### config.mk
export PLATFORM = ihp-sg13g2
export DESIGN_NAME = mod_addsub_pipe
export DESIGN_NICKNAME = d
export VERILOG_FILES = /design/src/rtl/ntt_pkg.sv /design/src/rtl/pg_seg_adder.sv /design/src/rtl/mod_addsub_pipe.sv
export SDC_FILE = /design/constraint.sdc
export NUM_CORES = 2
export LEC_CHECK = 0
export BUFFER_PORTS_ARGS = -buffer_cell sg13g2_buf_1
export CAP_MARGIN = 20
export CORE_AREA = 18 18 587 590
export CTS_BUF_LIST = sg13g2_buf_2
export DETAILED_ROUTE_END_ITERATION = 7
export DIE_AREA = 0 0 605 608
export GPL_TIMING_DRIVEN = 0
export HOLD_SLACK_MARGIN = 0.15
export PLACE_DENSITY = 0.65
export SYNTH_ARGS = -nofsm -noshare
export SYNTH_HDL_FRONTEND = slang
export SYNTH_SLANG_ARGS = --single-unit
### constraint.sdc
create_clock -name clk -period 6.46 [get_ports clk]
set_clock_uncertainty 0.05 [all_clocks]
set_input_delay 0.323 -clock clk [delete_from_list [all_inputs] [get_ports clk]]
set_output_delay 0.323 -clock clk [all_outputs]
set_load 0.02 [all_outputs]
### src/rtl/ntt_pkg.sv
// Shared types and helpers for the segment-pipelined modular add/sub datapath.
package ntt_pkg;

  typedef enum logic {
    MODE_ADD = 1'b0,
    MODE_SUB = 1'b1
  } mode_e;

  // Control part of a pipeline stage record; the wide operand/result fields
  // change width from stage to stage and live beside it in the top.
  typedef struct packed {
    logic  valid;
    mode_e sub;
    logic  raw_c;
    logic  alt_c;
  } stage_ctl_t;

  function automatic int calc_nseg(input int width, input int seg_w);
    return width / seg_w;
  endfunction

endpackage

### src/rtl/pg_seg_adder.sv
// SEG_W-bit combinational adder built from per-bit propagate/generate,
// rippling the carry inside the segment and forming sum = p ^ c.
module pg_seg_adder #(
  parameter int SEG_W = 32
) (
  input  logic [SEG_W-1:0] x_i,
  input  logic [SEG_W-1:0] y_i,
  input  logic             cin_i,
  output logic [SEG_W-1:0] sum_o,
  output logic             cout_o
);

  logic [SEG_W-1:0] p_s;
  logic [SEG_W-1:0] g_s;
  logic [SEG_W:0]   c_s;

  assign p_s = x_i ^ y_i;
  assign g_s = x_i & y_i;

  always_comb begin
    c_s    = '0;
    c_s[0] = cin_i;
    for (int i = 0; i < SEG_W; i++) begin
      c_s[i+1] = g_s[i] | (p_s[i] & c_s[i]);
    end
  end

  assign sum_o  = p_s ^ c_s[SEG_W-1:0];
  assign cout_o = c_s[SEG_W];

endmodule

### src/rtl/mod_addsub_pipe.sv
// Segment-pipelined (a +/- b) mod q: NSEG carry-segment stages feeding one
// select stage, with a global-stall valid/ready stream on both sides.
module mod_addsub_pipe
  import ntt_pkg::*;
#(
  parameter int WIDTH = 128,
  parameter int SEG_W = 32
) (
  input  logic             clk,
  input  logic             rst_n,
  input  logic             in_valid,
  output logic             in_ready,
  input  logic [WIDTH-1:0] in_a,
  input  logic [WIDTH-1:0] in_b,
  input  logic [WIDTH-1:0] in_q,
  input  logic             in_sub,
  output logic             out_valid,
  input  logic             out_ready,
  output logic [WIDTH-1:0] out_res
);

  localparam int NSEG = calc_nseg(WIDTH, SEG_W);

  if ((WIDTH % SEG_W) != 0) begin : g_bad_cfg
    $error("mod_addsub_pipe: WIDTH must be a multiple of SEG_W");
  end

  logic             adv_s;
  logic             out_valid_q;
  logic [WIDTH-1:0] out_res_q;
  logic [WIDTH-1:0] res_d;
  stage_ctl_t       last_ctl_s;
  logic [WIDTH-1:0] last_raw_s;
  logic [WIDTH-1:0] last_alt_s;

  assign adv_s    = ~out_valid_q | out_ready;
  assign in_ready = adv_s;

  // Stage k resolves segment k of both chains; unconsumed operand segments ride along.
  for (genvar k = 0; k < NSEG; k++) begin : g_stg
    localparam int REM_W  = WIDTH - k * SEG_W;
    localparam int DONE_W = (k + 1) * SEG_W;

    stage_ctl_t        ctl_src_s;
    stage_ctl_t        ctl_d;
    stage_ctl_t        ctl_q;
    logic [REM_W-1:0]  rem_a_s;
    logic [REM_W-1:0]  rem_b_s;
    logic [REM_W-1:0]  rem_q_s;
    logic [DONE_W-1:0] raw_d;
    logic [DONE_W-1:0] alt_d;
    logic [DONE_W-1:0] raw_q;
    logic [DONE_W-1:0] alt_q;
    logic [SEG_W-1:0]  raw_seg_s;
    logic [SEG_W-1:0]  alt_seg_s;
    logic [SEG_W-1:0]  b_eff_s;
    logic [SEG_W-1:0]  q_eff_s;
    logic              sub_s;
    logic              raw_co_s;
    logic              alt_co_s;

    if (k == 0) begin : g_src
      // Sub enters the raw chain as +~b+1; add enters the alt chain as +~q+1.
      assign ctl_src_s = '{valid: in_valid, sub: mode_e'(in_sub),
                           raw_c: in_sub, alt_c: ~in_sub};
      assign rem_a_s   = in_a;
      assign rem_b_s   = in_b;
      assign rem_q_s   = in_q;
      assign raw_d     = raw_seg_s;
      assign alt_d     = alt_seg_s;
    end else begin : g_src
      assign ctl_src_s = g_stg[k-1].ctl_q;
      assign rem_a_s   = g_stg[k-1].g_hi.a_q;
      assign rem_b_s   = g_stg[k-1].g_hi.b_q;
      assign rem_q_s   = g_stg[k-1].g_hi.q_q;
      assign raw_d     = {raw_seg_s, g_stg[k-1].raw_q};
      assign alt_d     = {alt_seg_s, g_stg[k-1].alt_q};
    end

    assign sub_s   = (ctl_src_s.sub == MODE_SUB);
    assign b_eff_s = rem_b_s[SEG_W-1:0] ^ {SEG_W{sub_s}};
    assign q_eff_s = rem_q_s[SEG_W-1:0] ^ {SEG_W{~sub_s}};

    pg_seg_adder #(.SEG_W(SEG_W)) u_raw (
      .x_i    (rem_a_s[SEG_W-1:0]),
      .y_i    (b_eff_s),
      .cin_i  (ctl_src_s.raw_c),
      .sum_o  (raw_seg_s),
      .cout_o (raw_co_s)
    );

    pg_seg_adder #(.SEG_W(SEG_W)) u_alt (
      .x_i    (raw_seg_s),
      .y_i    (q_eff_s),
      .cin_i  (ctl_src_s.alt_c),
      .sum_o  (alt_seg_s),
      .cout_o (alt_co_s)
    );

    assign ctl_d = '{valid: ctl_src_s.valid, sub: ctl_src_s.sub,
                     raw_c: raw_co_s, alt_c: alt_co_s};

    // Stage control, carries and completed low result segments.
    always_ff @(posedge clk) begin
      if (!rst_n) begin
        ctl_q <= '0;
        raw_q <= '0;
        alt_q <= '0;
      end else if (adv_s) begin
        ctl_q <= ctl_d;
        raw_q <= raw_d;
        alt_q <= alt_d;
      end
    end

    if (k < NSEG - 1) begin : g_hi
      localparam int HI_W = REM_W - SEG_W;

      logic [HI_W-1:0] a_q;
      logic [HI_W-1:0] b_q;
      logic [HI_W-1:0] q_q;

      // Operand and modulus segments still waiting for their stage.
      always_ff @(posedge clk) begin
        if (!rst_n) begin
          a_q <= '0;
          b_q <= '0;
          q_q <= '0;
        end else if (adv_s) begin
          a_q <= rem_a_s[REM_W-1:SEG_W];
          b_q <= rem_b_s[REM_W-1:SEG_W];
          q_q <= rem_q_s[REM_W-1:SEG_W];
        end
      end
    end
  end

  assign last_ctl_s = g_stg[NSEG-1].ctl_q;
  assign last_raw_s = g_stg[NSEG-1].raw_q;
  assign last_alt_s = g_stg[NSEG-1].alt_q;

  // Add: take raw - q when raw overflowed or raw >= q. Sub: add q back on borrow.
  always_comb begin
    res_d = last_raw_s;
    if (last_ctl_s.sub == MODE_SUB) begin
      if (last_ctl_s.raw_c) begin
        res_d = last_raw_s;
      end else begin
        res_d = last_alt_s;
      end
    end else begin
      if (last_ctl_s.raw_c | last_ctl_s.alt_c) begin
        res_d = last_alt_s;
      end else begin
        res_d = last_raw_s;
      end
    end
  end

  // Output register; the result only reloads when a valid beat arrives.
  always_ff @(posedge clk) begin
    if (!rst_n) begin
      out_valid_q <= 1'b0;
      out_res_q   <= '0;
    end else if (adv_s) begin
      out_valid_q <= last_ctl_s.valid;
      if (last_ctl_s.valid) begin
        out_res_q <= res_d;
      end
    end
  end

  assign out_valid = out_valid_q;
  assign out_res   = out_res_q;

endmodule

* After elaboration in Yosys (flattened, before gate mapping)
Index checks and enable logic that the tools add are counted.
Storage, ports and cells: input bits 389, flip-flop bits (word level) 1361, output and inout port bits 130
Cells by class: bitwise gates (word level) 551, reduce and logical (&&, ||, !) cells 1, multiplexer cells 3
Operators with widths (count):
- $xor 32x32->32 | 24
- $mux 128 | 3
- $or 1x1->1 | 258
- $and 1x1->1 | 256
- $and 32x32->32 | 8
- $not 1->1 | 5
- $reduce_and 2->1 | 1

* Longest topological paths before layout
depth in word-level cells 130, depth in mapped cells 47, mapped depth without buffers 29

* Cells and area by module
From an unflattened synthesis, not the netlist that was laid out.
Unflattened totals: cells, all modules 9164, area, all modules 140906.3 um2
By module, submodules not included:
- mod_addsub_pipe | cells an instance 6788, area each 116450.0 um2, seq. area each 66673.8 um2, times used 1
- pg_seg_adder | cells an instance 297, area each 3057.0 um2, seq. area each 0.0 um2, times used 8

* Worst setup path before layout
Ideal clock, no wire load.
kind reg2reg, start point reg g_stg[2].g_hi.a_q[0], end point reg g_stg[3].alt_q[127], stages on the path, launching flop included 48, period minus slack after synthesis 4849 ps, setup slack 1611 ps, setup time 121 ps, arrival 4678 ps, cell sequence dfrbpq_1 buf_16 and3_1 buf_2 o21ai_1 o21ai_1 buf_4 o21ai_1 a221oi_1 buf_2 a221oi_1 buf_4 nand3_1 buf_4 a221oi_1 buf_2 a22oi_1 buf_4 (+12 left out) buf_2 a221oi_1 buf_1 or4_1 buf_4 a21oi_1 or4_1 buf_2 a21oi_2 xnor2_1 buf_4 a21o_1 o21ai_1 nand2b_1 and4_1 buf_4 and3_2 nor3_1
Between the ends: longest elaborated chain between the ends 66
Ends and longest elaborated chain:
- start: declaration | line mod_addsub_pipe.sv:119 | logic [HI_W-1:0] a_q;
- start signal: assignment | line mod_addsub_pipe.sv:130 | a_q <= rem_a_s[REM_W-1:SEG_W];
- $xor 32x32->32 | line pg_seg_adder.sv:17 | assign p_s = x_i ^ y_i;
- $and 1x1->1 / $xor 32x32->32 (equally long branches) | line pg_seg_adder.sv:24, pg_seg_adder.sv:28
- $or 1x1->1 / $xor 32x32->32 (equally long branches) | line pg_seg_adder.sv:24, pg_seg_adder.sv:17
- $and 1x1->1 / $xor 32x32->32 (equally long branches) | line pg_seg_adder.sv:24, pg_seg_adder.sv:28
- $or 1x1->1 / $xor 32x32->32 (equally long branches) | line pg_seg_adder.sv:24, pg_seg_adder.sv:17
- $and 1x1->1 / $xor 32x32->32 (equally long branches) | line pg_seg_adder.sv:24, pg_seg_adder.sv:28
- $or 1x1->1 / $xor 32x32->32 (equally long branches) | line pg_seg_adder.sv:24, pg_seg_adder.sv:17
- $and 1x1->1 / $xor 32x32->32 (equally long branches) | line pg_seg_adder.sv:24, pg_seg_adder.sv:28
- (+50 left out)
- $or 1x1->1 / $xor 32x32->32 (equally long branches) | line pg_seg_adder.sv:24, pg_seg_adder.sv:17
- $and 1x1->1 / $xor 32x32->32 (equally long branches) | line pg_seg_adder.sv:24, pg_seg_adder.sv:28
- $or 1x1->1 / $xor 32x32->32 (equally long branches) | line pg_seg_adder.sv:24, pg_seg_adder.sv:17
- $and 1x1->1 / $xor 32x32->32 (equally long branches) | line pg_seg_adder.sv:24, pg_seg_adder.sv:28
- $or 1x1->1 / $xor 32x32->32 (equally long branches) | line pg_seg_adder.sv:24, pg_seg_adder.sv:17
- $xor 32x32->32 (*) | line pg_seg_adder.sv:28 | assign sum_o = p_s ^ c_s[SEG_W-1:0];
- $xor 32x32->32 / $or 1x1->1 (equally long branches) | line pg_seg_adder.sv:17, pg_seg_adder.sv:24
- $xor 32x32->32 (*) | line pg_seg_adder.sv:28
- end signal: assignment | line mod_addsub_pipe.sv:112 | alt_q <= alt_d;
- end: declaration | line mod_addsub_pipe.sv:53 | logic [DONE_W-1:0] alt_q;
Mark *: on every way between the ends. The rest lies on a longest branch, timed or not. A chain may end at the register's enable or synchronous reset.

* Worst setup path in the final report
start point in in_b[1], end point reg g_stg[0].alt_q[31]
Between the ends: longest elaborated chain between the ends 65
Ends and longest elaborated chain:
- start: declaration | line mod_addsub_pipe.sv:14 | input logic [WIDTH-1:0] in_b,
- $xor 32x32->32 (*) | line mod_addsub_pipe.sv:81 | assign b_eff_s = rem_b_s[SEG_W-1:0] ^ {SEG_W{sub_s}};
- $xor 32x32->32 | line pg_seg_adder.sv:17
- $and 1x1->1 / $xor 32x32->32 (equally long branches) | line pg_seg_adder.sv:24, pg_seg_adder.sv:28
- $or 1x1->1 / $xor 32x32->32 (equally long branches) | line pg_seg_adder.sv:24, pg_seg_adder.sv:17
- $and 1x1->1 / $xor 32x32->32 (equally long branches) | line pg_seg_adder.sv:24, pg_seg_adder.sv:28
- $or 1x1->1 / $xor 32x32->32 (equally long branches) | line pg_seg_adder.sv:24, pg_seg_adder.sv:17
- $and 1x1->1 / $xor 32x32->32 (equally long branches) | line pg_seg_adder.sv:24, pg_seg_adder.sv:28
- $or 1x1->1 / $xor 32x32->32 (equally long branches) | line pg_seg_adder.sv:24, pg_seg_adder.sv:17
- (+49 left out)
- $or 1x1->1 / $xor 32x32->32 (equally long branches) | line pg_seg_adder.sv:24, pg_seg_adder.sv:17
- $and 1x1->1 / $xor 32x32->32 (equally long branches) | line pg_seg_adder.sv:24, pg_seg_adder.sv:28
- $or 1x1->1 / $xor 32x32->32 (equally long branches) | line pg_seg_adder.sv:24, pg_seg_adder.sv:17
- $and 1x1->1 / $xor 32x32->32 (equally long branches) | line pg_seg_adder.sv:24, pg_seg_adder.sv:28
- $or 1x1->1 / $xor 32x32->32 (equally long branches) | line pg_seg_adder.sv:24, pg_seg_adder.sv:17
- $xor 32x32->32 (*) | line pg_seg_adder.sv:28
- $xor 32x32->32 / $or 1x1->1 (equally long branches) | line pg_seg_adder.sv:17, pg_seg_adder.sv:24
- $xor 32x32->32 (*) | line pg_seg_adder.sv:28
- end signal: assignment | line mod_addsub_pipe.sv:112
- end: declaration | line mod_addsub_pipe.sv:53
Marked as above.

==> impl_metrics.py <==
metrics = {
    "status": {
        "run_status": "finished, violations left",
        "violations": "max-fanout violations",
    },
    "setup_path": {
        "cp_slowest_stage_delay_ns": 0.41,
        "cpMostUsedCell": "buf_4",
        "reg2reg_from": "g_stg[1].sub_s",
        "crit_fanout": 8,
        "crit_start": "in_b[1]",
        "r2r_cells": 34,
        "crit_arrival_ns": 7.18,
        "ff2ff_setup_slack_ns": 0.30,
        "endpoint_kind": "flip-flop",
        "start_kind": "input pin",
        "timing.rr.end": "g_stg[1].ctl_q[1]",
        "path_class": "input pin to flip-flop",
        "critPathSlowestCell": "dlygate4sd3_1",
        "critPathRequiredTime_ns": 7.23,
    },
    "detailed_routing": {
        "first_pass_iters": 5,
        "via_count": 92830,
        "viasPerCell": 6.043,
        "postRouteAntennaNets": 0,
        "drt-initial-drc-count": 7971,
        "drc": 0,
        "drt_wl_total_microns": 506800,
        "wl_per_cell_microns": 33.00,
    },
    "yosys": {
        "synth_seq_cells": 1361,
        "synth_cells": 11180,
        "syn_area_per_cell_sq_um": 13.85,
        "dominantRegCellSynth": "dfrbpq_1",
        "yosysUniqueCellTypes": 40,
        "ys_seq_area_share_pct": 43.07,
        "syn-cell-area_sq_um": 154800,
        "ys_warn_count": 1,
    },
    "floorplan": {
        "die_h_microns": 608,
        "core_area_sq_um": 324400,
        "io_pins": 519,
        "start_util_pct": 47.73,
        "tap_cells": 0,
        "dieArea_sq_um": 367800,
        "rows": 151,
        "chipWidth_microns": 605,
    },
    "placement": {
        "dp_cells": 13620,
        "gp_congestion": 0.5342,
        "dpl_worst_slack_ns": -2.098,
        "place_hpwl_microns": 384900,
        "portBuffers": 449,
    },
    "run": {
        "drv_cap": 0,
    },
    "hold_path": {
        "hp-start": "g_stg[2].alt_q[92]",
        "hold_end": "g_stg[3].alt_q[92]",
        "hold_path_class": "flip-flop to flip-flop",
        "hold_depth": 2,
    },
    "sta": {
        "timing.final.crit_share_pct": 99.21,
        "fanout_violations": 3,
        "period_needed_ns": 6.409,
        "finalSetupTns_ns": 0,
        "setup_violations": 0,
        "max_slew.worst_pin.slew_ns": 0.8433,
        "drv_slew": 0,
        "max_freq_mhz": 156.0,
        "finalHoldViolCount": 0,
        "slew_headroom_pct": 66.37,
        "worst_slack_ns": 0.05119,
    },
    "power_and_ir_drop": {
        "switching_share_pct": 24.91,
        "power_leakage_nw": 9051,
        "power_frac_comb_pct": 20.0,
        "p_int_mw": 15.49,
        "p_sw_mw": 5.142,
        "powerDensity_nw_per_um2": 105.6,
        "seq_power_share_pct": 60.6,
        "p_clk_share_pct": 19.4,
        "ir_worst_vdd_mv": 8.332,
    },
    "clocking": {
        "cts_buffers": 420,
        "cts_tree": "done",
        "clk_pin_slew_ns": 0.05,
        "clk_path_buf_depth": 4,
        "root_buffer": "buf_2",
        "h-tree-depth": 6,
        "clock_latency_ns": 0.99,
        "clock_sinks": 1361,
    },
    "grt": {
        "grt_pass1_vias": 87180,
        "grt_max_degree": 17,
        "gr-usage-all-layers_pct": 16.66,
        "antenna_found_initial": 25,
        "grt_overflow_total": 0,
        "grt_pass1_wl_microns": 697000,
    },
    "final_layout": {
        "drive_above_1_share_pct": 6.234,
        "fin_cells": 15360,
        "final_util_pct": 60.24,
        "syn2layout_area_growth_pct": 26.22,
        "fill_cells": 17620,
        "nNetsFinal": 15500,
    },
}
## sequential cells by signal, indices dropped and copies added, names as in the netlist
register,flops
g_stg.g_hi.q_q,192
g_stg.raw_q,320
g_stg.ctl_q,13
g_stg.sub_s,3
g_stg.alt_q,320
out_res,128
out_valid,1
g_stg.g_hi.b_q,192
g_stg.g_hi.a_q,192
## power by group through the flow
| stage | logic, mW | registers, mW | clock network (mW) |
|---|---|---|---|
| final | 4.12 | 12.5 | 4.01 |
| after global placement | 3.23 | 12.7 | 0 |
| after detailed placement | 3.41 | 12.7 | 0 |
| after floorplan | 2.37 | 12.5 | 0 |
| after CTS | 3.88 | 12.5 | 3.84 |
| after global routing | 4.45 | 12.5 | 4.32 |
## how the worst max path moves through the flow
stage	end	slack, ns	cells after the start
after global placement	g_stg[0].alt_q[31]	0.40	41
final	g_stg[0].alt_q[31]	0.05	47
after floorplan	g_stg[3].alt_q[127]	1.61	47
after detailed placement	g_stg[0].alt_q[4]	-2.10	35
after global routing	g_stg[1].ctl_q[0]	-0.02	45
after CTS	g_stg[3].alt_q[127]	0.0003	49
## cell usage in the layout, fill, tap and decap left out, types with 25 or more instances in the layout
master	instances
nand2_1	2743
buf_1	2089
a21oi_1	1704
dfrbpq_1	1361
tiehi	1361
dlygate4sd3_1	1030
nor2_1	920
buf_2	672
xnor2_1	515
o21ai_1	459
inv_1	390
nor3_1	268
xor2_1	207
nand3_1	206
nand2b_1	148
a22oi_1	125
buf_4	118
a221oi_1	116
and2_1	106
nor2b_1	90
or2_1	88
a21o_1	86
nand4_1	80
nor4_1	64
mux2_1	63
or3_1	43
and3_1	43
buf_8	41
nand3b_1	39
inv_2	37
and4_1	29
nor4_2	26
a21oi_2	25
## layout make-up
cell class              instances  area [sq um]  area share (%)
diodes                         10         54.43         0.02785
flip-flops and latches       1361         66670           34.12
repair buffers               2151         25200           12.89
tie cells                    1361          9878           5.055
clock buffers                 465          4218           2.159
inverters                     234          1279          0.6546
plain buffers                1336         11430           5.850
clock inverters               197          1156          0.5914
multi-input cells            8246         75530           38.65
## routing by layer
layer	track usage, %	up-vias	routed length, microns
Metal1	-	44410	-
Metal2	37.47	42990	224400
Metal3	27.28	5249	224700
Metal4	3.085	183	56220
Metal5	0.01542	-	1484
## metrics by stage
stage                     hold WS, ns  total power [mW]  cell area, sq um
final                          0.2020             20.64            195400
after global routing           0.1390             21.30            195400
after CTS                      0.1505             20.22            192100
after detailed placement       0.2349             16.09            172600
after global placement         0.2317             15.90            168000
after floorplan                0.2203             14.92            164700
## synthesized netlist by cell type, types with 17 or more instances
master / n / share of area, %
nand2_1: 2743 / 13
a21oi_1: 1705 / 10
dfrbpq_1: 1361 / 43
buf_1: 1043 / 4.9
nor2_1: 921 / 4.3
xnor2_1: 515 / 4.8
o21ai_1: 459 / 2.7
nor3_1: 270 / 1.6
inv_1: 231 / 0.81
xor2_1: 207 / 1.9
nand3_1: 206 / 1.2
buf_2: 148 / 0.87
nand2b_1: 148 / 0.87
a22oi_1: 125 / 0.88
a221oi_1: 116 / 1.1
and2_1: 106 / 0.62
buf_4: 105 / 0.98
nor2b_1: 90 / 0.53
or2_1: 88 / 0.52
a21o_1: 86 / 0.71
nand4_1: 80 / 0.56
nor4_1: 70 / 0.49
mux2_1: 63 / 0.74
and3_1: 43 / 0.35
or3_1: 43 / 0.35
nand3b_1: 39 / 0.32
buf_8: 38 / 0.58
and4_1: 29 / 0.27
a21oi_2: 24 / 0.23
nor4_2: 20 / 0.28
or4_1: 17 / 0.16
## kinds of logic after synthesis
family | count (synthesis) | share of synthesized area [%]
simple gates | 4942 | 25.54
compound gates | 2515 | 15.57
buf+inv | 1570 | 8.205
flops | 1361 | 43.07
xor+xnor | 722 | 6.769
mux | 67 | 0.8368
other cells | 1 | 0.004688
## what timing repair did
item / CTS / global route
setup endpoints to repair: 90 / 65
setup buffers: 12 / 19
hold buffers: 854 / 176
gates resized for setup: 42 / 48
pin swaps: 9 / 20
hold endpoints to repair: 461 / 173
## worst max-delay path: cells and delay by family
kind                   cells  cell delay, ns
buffers and inverters     18            3.33
AO/OA/AOI/OAI             15            1.77
AND/OR/NAND/NOR           13            1.64
XOR/XNOR                   1            0.10
Power figures use the tool's default switching activity.
